[config.mk]
export PLATFORM = asap7
export DESIGN_NAME = fifo_wr_arbiter
export DESIGN_NICKNAME = d
export VERILOG_FILES = /design/src/rtl/fifo_arb_pkg.sv /design/src/rtl/rr_pick.sv /design/src/rtl/fifo_wr_arbiter.sv
export SDC_FILE = /design/constraint.sdc
export NUM_CORES = 1
export LEC_CHECK = 0
export ABC_AREA = 1
export BUFFER_PORTS_ARGS = -buffer_cell BUFx4_ASAP7_75t_R
export CORE_UTILIZATION = 52
export CORNER = BC
export CTS_BUF_LIST = BUFx16f_ASAP7_75t_R
export CTS_CLUSTER_SIZE = 24
export DETAILED_ROUTE_END_ITERATION = 16
export PLACE_DENSITY = 0.86
export SLEW_MARGIN = 5
export SYNTH_ARGS = -nofsm -noshare
export SYNTH_HDL_FRONTEND = slang
export SYNTH_HIERARCHICAL = 1
export SYNTH_MINIMUM_KEEP_SIZE = 0
export SYNTH_SLANG_ARGS = --single-unit
[constraint.sdc]
# times in ps, capacitances in fF
create_clock -name clk -period 530 [get_ports clk]
set_input_delay 26.5 -clock clk [delete_from_list [all_inputs] [get_ports clk]]
set_output_delay 26.5 -clock clk [all_outputs]
set_load 3 [all_outputs]
[src/rtl/fifo_arb_pkg.sv]
// fifo_arb_pkg
//   Shared definitions for the FIFO write-side arbiter and, later, the
//   read-side scheduler: FSM state encoding, a constant-evaluable clog2,
//   and the default sizing constants.
package fifo_arb_pkg;

  // Arbiter FSM states: IDLE is the arbitration cycle, GRANT owns the port.
  typedef enum logic {
    ST_IDLE  = 1'b0,
    ST_GRANT = 1'b1
  } state_t;

  localparam int DEF_N_REQ      = 4;
  localparam int DEF_DATA_WIDTH = 10;
  localparam int DEF_BURST_LEN  = 4;

  // Ceiling log2, usable in parameter expressions. clog2(1) = 0.
  function automatic int clog2(input int value);
    int r;
    r = 0;
    while ((1 << r) < value) begin
      r = r + 1;
    end
    return r;
  endfunction

endpackage

[src/rtl/rr_pick.sv]
// rr_pick
//   Combinational rotating priority encoder. Searches req upward starting
//   at index ptr, wrapping from N-1 back to 0, and returns the first set bit.
// Ports
//   req  in  N  request vector
//   ptr  in  W  index with highest priority this cycle
//   any  out 1  at least one request bit set
//   idx  out W  index of the winning request (0 when any=0)
module rr_pick #(
  parameter int N = 4,
  parameter int W = 2
) (
  input  logic [N-1:0] req,
  input  logic [W-1:0] ptr,
  output logic         any,
  output logic [W-1:0] idx
);

  int k;

  // Walk offsets from farthest to nearest so the nearest hit is the last
  // assignment and therefore wins.
  always_comb begin
    any = 1'b0;
    idx = '0;
    k   = 0;
    for (int i = N - 1; i >= 0; i--) begin
      k = (int'(ptr) + i) % N;
      if (req[W'(k)]) begin
        any = 1'b1;
        idx = W'(k);
      end
    end
  end

endmodule

[src/rtl/fifo_wr_arbiter.sv]
// fifo_wr_arbiter
//   Round-robin, burst-locking arbiter sharing one FIFO write port among
//   N_REQ requesters. IDLE spends one cycle picking the next owner; GRANT
//   forwards that owner's beats to the FIFO until its burst ends, it reaches
//   BURST_LEN beats, or it drops valid.
//
// Handshake: a beat from requester i transfers in the cycle where
//   req_valid[i] && req_ready[i] are both high. req_ready only depends on the
//   grant and fifo_full, never on req_valid, so requesters may raise valid
//   whenever they like; once raised they hold data/last stable until ready.
//   fifo_wr_en is exactly that transfer condition for the owner.
//
// Ports
//   clk           in   1                 rising-edge clock
//   rst           in   1                 synchronous active-high reset
//   req_valid     in   N_REQ             per-requester beat valid
//   req_data      in   N_REQ*DATA_WIDTH  packed beats, requester i at [i*DW +: DW]
//   req_last      in   N_REQ             final beat of a requester's burst
//   req_ready     out  N_REQ             beat accepted when valid & ready
//   fifo_full     in   1                 FIFO full flag
//   fifo_wr_en    out  1                 FIFO write strobe
//   fifo_wr_data  out  DATA_WIDTH        FIFO write data (0 when not writing)
//   grant_vld     out  1                 a requester owns the port
//   grant_id      out  ID_WIDTH          index of the owner
module fifo_wr_arbiter
  import fifo_arb_pkg::*;
#(
  parameter int N_REQ      = DEF_N_REQ,
  parameter int DATA_WIDTH = DEF_DATA_WIDTH,
  parameter int BURST_LEN  = DEF_BURST_LEN,
  parameter int ID_WIDTH   = 2
) (
  input  logic                        clk,
  input  logic                        rst,
  input  logic [N_REQ-1:0]            req_valid,
  input  logic [N_REQ*DATA_WIDTH-1:0] req_data,
  input  logic [N_REQ-1:0]            req_last,
  output logic [N_REQ-1:0]            req_ready,
  input  logic                        fifo_full,
  output logic                        fifo_wr_en,
  output logic [DATA_WIDTH-1:0]       fifo_wr_data,
  output logic                        grant_vld,
  output logic [ID_WIDTH-1:0]         grant_id
);

  localparam int CNT_W = clog2(BURST_LEN) + 1;

  // All architectural state lives in one struct so it can be probed as a unit.
  typedef struct packed {
    state_t              state;
    logic [ID_WIDTH-1:0] rr_ptr;
    logic [ID_WIDTH-1:0] grant_id;
    logic [CNT_W-1:0]    beat_cnt;
  } arb_regs_t;

  arb_regs_t cur;
  arb_regs_t nxt;

  logic [DATA_WIDTH-1:0] req_data_arr [N_REQ];
  logic                  pick_any;
  logic [ID_WIDTH-1:0]   pick_idx;
  logic                  sel_valid;
  logic                  sel_last;
  logic                  accept;
  logic                  release_now;

  for (genvar i = 0; i < N_REQ; i++) begin : g_unpack
    assign req_data_arr[i] = req_data[i*DATA_WIDTH +: DATA_WIDTH];
  end

  rr_pick #(
    .N (N_REQ),
    .W (ID_WIDTH)
  ) u_pick (
    .req (req_valid),
    .ptr (cur.rr_ptr),
    .any (pick_any),
    .idx (pick_idx)
  );

  assign sel_valid = req_valid[cur.grant_id];
  assign sel_last  = req_last[cur.grant_id];

  always_ff @(posedge clk) begin
    if (rst) begin
      cur.state    <= ST_IDLE;
      cur.rr_ptr   <= '0;
      cur.grant_id <= '0;
      cur.beat_cnt <= '0;
    end else begin
      cur <= nxt;
    end
  end

  always_comb begin
    nxt          = cur;
    req_ready    = '0;
    fifo_wr_en   = 1'b0;
    fifo_wr_data = '0;
    grant_vld    = 1'b0;
    grant_id     = cur.grant_id;
    accept       = 1'b0;
    release_now  = 1'b0;

    case (cur.state)
      ST_IDLE: begin
        if (pick_any) begin
          nxt.state    = ST_GRANT;
          nxt.grant_id = pick_idx;
          nxt.beat_cnt = '0;
        end
      end

      ST_GRANT: begin
        grant_vld                = 1'b1;
        req_ready[cur.grant_id]  = !fifo_full;
        accept                   = sel_valid && !fifo_full;
        fifo_wr_en               = accept;
        if (accept) begin
          fifo_wr_data = req_data_arr[cur.grant_id];
        end

        // A dropped valid releases even while the FIFO is full, so an idle
        // owner cannot hold the port through a stall.
        if (!sel_valid) begin
          release_now = 1'b1;
        end else if (accept) begin
          if (sel_last || (cur.beat_cnt == CNT_W'(BURST_LEN - 1))) begin
            release_now = 1'b1;
          end else begin
            nxt.beat_cnt = cur.beat_cnt + 1'b1;
          end
        end

        if (release_now) begin
          nxt.state    = ST_IDLE;
          nxt.beat_cnt = '0;
          if (cur.grant_id == ID_WIDTH'(N_REQ - 1)) begin
            nxt.rr_ptr = '0;
          end else begin
            nxt.rr_ptr = cur.grant_id + 1'b1;
          end
        end
      end

      default: begin
        nxt.state = ST_IDLE;
      end
    endcase
  end

endmodule

==> qor.yml, run 1 <==
rsz0062_at_grt: "false"
clock_sink_count: 8
start_util_pct: 54.91
routed_wl_um: 473
cts_tree: "built"
finalNetCount: 275
route.m4.wl_um: 62
finalHoldWorstSlack_ps: 14.45
io_pins: 69
yosysSeqAreaShare_pct: 12.73
grt_first_pass_wirelength_um: 753
clockBufferDepth: 2
hold_violations: 0
hold_class: "in2reg"
max_slew_margin_pct: 65.10
cp.required_ps: 503
p_leak_nw: 17.38
pre_cts_ws_ps: 266.7
globalRoute.totalOverflow: 0
setup_violations: 0
cts_resized: 0
dieArea_sq_um: 62.98
synth_warnings: 33
grt_pass1_vias: 1588
peakVddDrop_v: 0.005780
start_kind: "flop"
synthesis.area_sq_um: 18.33
synth_seq_cells: 8
period_minus_slack_ps: 263.6
wl_m2_um: 167
first_pass_iters: 2
die_w_um: 7.936
end_kind: "output port"
grt_max_degree: 14
synth_area_per_cell_sq_um: 0.1124
mostFrequentLayoutCells: "68 x BUFx4, 21 x NAND2x1, 20 x AO22x1, 18 x INVx1"
num_rows: 21
critPathArrivalTime_ps: 237
crit_type: "reg2out"
antenna_cells: 0
final_area_sq_um: 26.07
fmax_ghz: 3.794
vias_per_cell: 6.307
layout_commonest_cell: "BUFx4"
post_drt_wl_per_cell_um: 1.792
finalCritPeriodShare_pct: 49.73
cp_max_fo: 11
insertion_delay_ps: 26
port_buffers: 68
maxCapViolations: 0
cts_root_buf: "BUFx16f"
synth_cells: 163
maxSlewViolCount: 0
ant_nets: 0
numCtsBuffers: 3
clk_pin_slew_worst_paths_ps: 6
postPlaceCellArea_sq_um: 25.11
postCtsSetupRepairBufs: 0
routabilityCongestion: 0.5066
fp.coreArea_sq_um: 33.37
final_layout_size_suffix_gt1_share_pct: 49.10
area_growth_pct: 42.24
setup_tns_ps: 0
synth_nets: 214
die_y_um: 7.936
outcome: "complete, no violations"
first_iter_violations: 39
num_vias: 1665
fin_skew_ps: 0.8393
ys_types: 29
drc_errors: 0
setup_ws_ps: 266.4
worst_slew_pin_slew_ps: 111.7
dr_wl_m3_um: 207
fill_cells: 186
powerDensity_nw_per_um2: 9697
htree_num_levels: 1
dpl.hpwl_um: 410.6
track_usage_pct: 9.474
cts_hold_buffers: 0
regToRegSetupSlack_ps: 268
-- area by class of cell --
class / count / area, sq um / share of cell area, %
clock buffer: 3 / 0.9623 / 3.691
inverter: 21 / 1.137 / 4.362
multi-input combinational: 122 / 13.47 / 51.68
sequential: 8 / 2.333 / 8.949
tap: 42 / 1.225 / 4.698
timing repair buffer: 68 / 6.940 / 26.62
-- routing by layer --
metal  part of all wire (%)  track usage, %
M4                       13           3.099
M6                        0               0
M5                      7.6           1.929
M2                       35           22.58
M7                        0               0
M3                       44           18.39
-- registers in the layout, summed over array words and instances, names as in the netlist --
register and cells:
cur 6, grant_id 2
-- through the flow --
stage               instances  util, %  total power, mW
finish                    264    78.11           0.2528
floorplan                 163        -           0.1688
global route              264    78.11           0.2607
global placement          261    75.23           0.1864
detailed placement        261    75.23           0.1889
CTS                       264    78.11           0.2528
-- kinds of logic (layout without fill, tap and decap cells) --
logic type | Yosys count | count (layout) | synth area share (%)
AO/OA/AOI/OAI | 64 | 64 | 40.49
XOR/XNOR | 4 | 4 | 3.660
AND/OR/NAND/NOR | 54 | 54 | 29.36
buffers and inverters | 33 | 92 | 13.76
flip-flops | 8 | 8 | 12.73
-- final timing paths --
kind	startpoint	endpoint	cells past startpoint
hold / removal	rst	cur[2]	2
setup reg to reg	cur[5]	cur[1]	10
setup / recovery	grant_id[0]	fifo_wr_data[1]	6
hold reg to reg	cur[6]	cur[6]	2
-- worst max-delay path, cell delays in order (launching register included) --
cell and delay, ps:
DFFHQNx1 77, NAND2x1 29, AOI21x1 15, OR2x2 23, AND2x2 25, OA21x2 18
BUFx4 20
-- Yosys cell counts --
cell / instances / area share (%)
BUFx4f: 1 / 0.64
XOR2x2: 1 / 0.88
NOR3x1: 1 / 0.88
INVx4: 1 / 0.48
OR2x2: 2 / 0.95
AND2x4: 1 / 0.80
AO21x1: 4 / 1.9
BUFx12f: 2 / 2.9
DFFHQNx1: 8 / 13
AND2x2: 9 / 4.3
INVx11: 1 / 1.0
NOR2x1: 10 / 4.8
AO22x1: 20 / 14
INVx3: 1 / 0.40
BUFx3: 1 / 0.48
XNOR2x2: 1 / 0.88
INVx1: 18 / 4.3
AOI21x1: 15 / 9.5
NAND2x1: 21 / 10
OR5x1: 1 / 0.64
OA21x2: 15 / 8.4
OAI21x1: 10 / 6.4
AND3x1: 1 / 0.48
XNOR2x1: 1 / 0.95
BUFx2: 7 / 2.8
NAND2x2: 6 / 4.8
NAND3x1: 2 / 1.8
BUFx6f: 1 / 0.80
XOR2x1: 1 / 0.95
-- report_power, final --
part,switching (mW),internal [mW]
registers,0.00998,0.0302
logic,0.0797,0.0690
clock network,0.0125,0.0514
total,0.102,0.151
No activity file was read; power rests on OpenSTA's default activity.
==> run 2, diff against run 1 <==
Settings changed: CORE_UTILIZATION 52 to 48, PLACE_DENSITY 0.86 to 0.81.
Clock period 530 ps to 260 ps, I/O delays scaled along.
==> run 2 against run 1 <==
  * Hold slack got worse by 13 ps
  * Clock skew is 0.22 ps lower
  * Sequential cell count stayed put
  * Power is 110% higher
  * Clock power increased by 100%
  * Critical endpoint is now cur[1]
  * Utilization is 5.3 points lower
  * Highest routed layer unchanged
==> qor.yml, run 2 (synthesis results as in run 1) <==
worst_slew_pin_slew_ps: 78.79
fmax_ghz: 4.199
port_buffers: 68
io_pins: 69
htree_num_levels: 1
swShare_pct: 40.39
cts_tree: "built"
grt_max_degree: 13
cts_root_buf: "BUFx16f"
routabilityCongestion: 0.5118
final_layout_size_suffix_gt1_share_pct: 49.78
period_minus_slack_ps: 238.1
hold_class: "in2reg"
dieArea_sq_um: 66.90
setup_violations: 0
routed_wl_um: 476
start_util_pct: 50.56
cp.required_ps: 275
area_growth_pct: 43.99
fin_skew_ps: 0.6163
largestRegisters: "cur x6, grant_id x2"
die_w_um: 8.179
post_drt_wl_per_cell_um: 1.770
num_rows: 22
maxCapViolations: 0
pre_cts_ws_ps: 19.62
regToRegSetupSlack_ps: 22
outcome: "complete, no violations"
pwr-share-clk_pct: 25.1
drc_errors: 0
r2r_start: "cur[5]"
maxSlewViolCount: 0
mostFrequentLayoutCells: "68 x BUFx4, 21 x NAND2x1, 20 x AO22x1, 18 x INVx1"
reg2reg_to: "cur[1]"
clk_pin_slew_worst_paths_ps: 6
largest_reg_flops: 6
track_usage_pct: 8.956
max_slew_margin_pct: 75.38
dpl.hpwl_um: 405.1
power_frac_seq_pct: 14.1
globalRoute.totalOverflow: 0
first_iter_violations: 14
rsz0062_at_grt: "false"
final_cells: 269
clockBufferDepth: 2
finalNetCount: 278
hold_violations: 0
postCtsSetupRepairBufs: 0
fp.coreArea_sq_um: 36.25
num_vias: 1674
powerDensity_nw_per_um2: 19640
rr_worst_depth: 9
min_to: "cur[2]"
finalCritPeriodShare_pct: 91.59
regMostFlops: "cur"
insertion_delay_ps: 26
p_leak_nw: 17.69
die_y_um: 8.179
setup_tns_ps: 0
cp_max_fo: 10
vias_per_cell: 6.223
start_kind: "flop"
switchingPower_uw: 209.4
antenna_cells: 0
clock_sink_count: 8
peakVddDrop_v: 0.008461
min-delay-start: "rst"
comb_power_share_pct: 60.8
place_inst: 266
end_kind: "flop"
first_pass_iters: 2
ant_nets: 0
cts_resized: 0
cts_hold_buffers: 0
crit_type: "reg2reg"
hold_depth: 2
setup_ws_ps: 21.86
grt_pass1_vias: 1587
numCtsBuffers: 3
intPower_uw: 308.9
grt_first_pass_wirelength_um: 765
layout_commonest_cell: "BUFx4"
critPathArrivalTime_ps: 253
## run 2: changes by cell type in the layout (fill, tap and decap cells not counted)
cell and change:
BUFx3 +3
## run 2: layout make-up
class	count	area, sq um
Inverter	21	1.137
Tap cell	44	1.283
Multi-Input combinational cell	122	13.47
Timing Repair Buffer	71	7.203
Sequential cell	8	2.333
Clock buffer	3	0.9623
Fill cell	204	9.856
## run 2: per-stage QoR
stage                     util, %  power [mW]  area (sq um)  hold WS [ps]
after detailed placement    70.15      0.3885         25.43         28.46
final                       72.81      0.5183         26.39         1.079
after global routing        72.81      0.5349         26.39        0.9414
after global placement      70.15      0.3836         25.43         28.01
after CTS                   72.81      0.5203         26.39        0.6775
after floorplan                 -      0.3441         18.33         25.14
## run 2: power by group through the flow
stage	sequential, mW	clock, mW	combinational (mW)
finish	0.0730	0.130	0.315
floorplan	0.0687	0	0.275
global placement	0.0736	0	0.310
CTS	0.0731	0.131	0.316
detailed placement	0.0740	0	0.314
global route	0.0739	0.132	0.329
## run 2: worst max-delay path, stage by stage, from the launching register on
cell and delay, ps:
DFFHQNx1 37, INVx1 34, NAND2x1 28, OAI21x1 17, OR5x1 33, AND2x2 18, INVx1 21, AND2x4 21
NAND2x1 7, AOI21x1 8
## run 2: worst max path at each step
| stage | from | endpoint | slack [ps] | depth (start not counted) |
|---|---|---|---|---|
| floorplan | cur[5] | cur[0] | 41 | 9 |
| global placement | cur[5] | cur[2] | 25 | 9 |
| detailed placement | cur[5] | cur[0] | 20 | 8 |
| CTS | cur[5] | cur[1] | 23 | 9 |
| global route | cur[5] | cur[2] | 14 | 9 |
| finish | cur[5] | cur[1] | 22 | 9 |
## run 2: metal layers
metal / wire length [um] / track usage (%) / vias up / share of wire [%]
M1: - / - / 668 / -
M2: 183 / 21.01 / 857 / 38
M3: 229 / 17.89 / 113 / 48
M4: 44 / 2.043 / 36 / 9.2
M5: 18 / 2.469 / 0 / 3.8
M6: 0 / 0 / 0 / 0
M7: 0 / 0 / - / 0
==> run 3, diff against run 2 <==
Settings changed: CORE_UTILIZATION 48 to 30, PLACE_DENSITY 0.81 to 0.55.
Clock period 260 ps to 270 ps, I/O delays scaled along.
==> run 3 against run 2 <==
  * Combinational power shrank 5%
  * Design area grew 1.5%
  * Critical path type is now reg2out
  * Utilization decreased by 27 points
  * Critical endpoint is now fifo_wr_data[0]
  * Non-clock buffer count unchanged
  * Die area increased by 44%
  * Highest routed layer unchanged
  * Global-route usage decreased by 2.8 points
  * Power decreased by 3.0%
  * Sequential power grew 5.6%
==> qor.yml, run 3 (synthesis results as in run 1) <==
outcome: "complete, no violations"
start_util_pct: 31.18
layout_commonest_cell: "BUFx4"
maxCapViolations: 0
clock_sink_count: 8
intPower_uw: 300.8
crit_type: "reg2out"
drc_errors: 0
pwr-share-clk_pct: 25.2
setup_tns_ps: 0
p_leak_nw: 17.73
dpl.hpwl_um: 395.1
cp_max_fo: 11
post-route-util_pct: 45.59
largest_reg_flops: 6
power_frac_seq_pct: 15.3
cts_root_buf: "BUFx16f"
insertion_delay_ps: 27
period_minus_slack_ps: 246.7
num_rows: 28
antenna_cells: 0
crit_path_top_delay_cell: "DFFHQNx1"
cts_hold_buffers: 0
port_buffers: 68
cp_slowest_stage_delay_ps: 72
num_vias: 1635
critPathArrivalTime_ps: 233
die_y_um: 9.816
powerDensity_nw_per_um2: 18750
peakVddDrop_v: 0.004074
rsz0062_at_grt: "false"
area_growth_pct: 46.22
min_to: "cur[2]"
swShare_pct: 40.15
max_slew_margin_pct: 68.62
dieArea_sq_um: 96.35
end_kind: "output port"
r2r_start: "cur[5]"
vias_per_cell: 5.819
clockBufferDepth: 2
fp.coreArea_sq_um: 58.79
fin_skew_ps: 0.8547
ant_nets: 0
switchingPower_uw: 201.8
min-delay-start: "rst"
first_pass_iters: 2
htree_num_levels: 1
grt_first_pass_wirelength_um: 758
comb_power_share_pct: 59.5
post_drt_wl_per_cell_um: 1.701
final_layout_size_suffix_gt1_share_pct: 49.78
worst_slew_pin_slew_ps: 100.4
finalHoldWorstSlack_ps: 1.412
track_usage_pct: 6.140
hold_violations: 0
cts_tree: "built"
maxSlewViolCount: 0
io_pins: 69
power_uw: 502.5
hold_depth: 2
die_w_um: 9.816
cts_resized: 0
routabilityCongestion: 0.5203
routed_wl_um: 478
globalRoute.totalOverflow: 0
cp.required_ps: 257
postCtsSetupRepairBufs: 0
rr_worst_depth: 10
regToRegSetupSlack_ps: 38
grt_max_degree: 13
place_inst: 278
finalCritPeriodShare_pct: 91.39
grt_pass1_vias: 1541
mostFrequentLayoutCells: "68 x BUFx4, 21 x NAND2x1, 20 x AO22x1, 18 x INVx1"
clk_pin_slew_worst_paths_ps: 6
start_kind: "flop"
first_iter_violations: 21
fmax_ghz: 4.053
final_cells: 281
finalNetCount: 278
reg2reg_to: "cur[1]"
cp_cell_sequence: "NAND2x1 > AOI21x1 > OR2x2 > AND2x2 > OA21x2 > BUFx4"
setup_violations: 0
hold_class: "in2reg"
numCtsBuffers: 3
regMostFlops: "cur"
largestRegisters: "cur x6, grant_id x2"
run 3: cell count changes in the layout (fill, tap and decap cells not counted):
| cell | previous run | this run |
|---|---|---|
| BUFx3 | 3 | 2 |
| BUFx6f | 0 | 1 |
run 3: area by class of cell:
cell class | instances | area (sq um)
flip-flops and latches | 8 | 2.333
repair buffers | 71 | 7.261
well taps | 56 | 1.633
fillers | 327 | 31.99
multi-input cells | 122 | 13.47
clock buffers | 3 | 0.9623
inverters | 21 | 1.137
run 3: per-layer routing:
layer	vias up	track usage [%]	part of all wire [%]	wire, um
M7	-	0	0	0
M6	0	0	0	0
M5	0	2.168	3.8	18
M4	24	2.455	12	56
M3	106	9.865	38	184
M2	837	15.71	46	219
M1	668	-	-	-
run 3: critical path: cells and delay by family (launching register included):
family / cells / cell delay, ps
simple gates: 3 / 75
flops: 1 / 72
compound gates: 2 / 34
buf+inv: 1 / 19
run 3: how the worst max path moves through the flow:
| stage | startpoint | end |
|---|---|---|
| after floorplan | cur[5] | cur[0] |
| after global placement | cur[5] | cur[1] |
| after detailed placement | cur[5] | cur[1] |
| after CTS | grant_id[0] | fifo_wr_data[8] |
| after global routing | grant_id[0] | fifo_wr_data[6] |
| final | grant_id[0] | fifo_wr_data[0] |
run 3: through the flow:
step	area (sq um)	setup slack, ps
after floorplan	18.33	50.62
after global placement	25.84	38.97
after detailed placement	25.84	36.54
after CTS	26.80	24.53
after global routing	26.80	17.04
final	26.80	23.25
run 3: power by group through the flow:
stage,Sequential [mW],Combinational [mW],Clock [mW]
global placement,0.0781,0.302,0
CTS,0.0773,0.301,0.127
floorplan,0.0662,0.265,0
global route,0.0780,0.313,0.130
detailed placement,0.0779,0.301,0
finish,0.0771,0.299,0.127
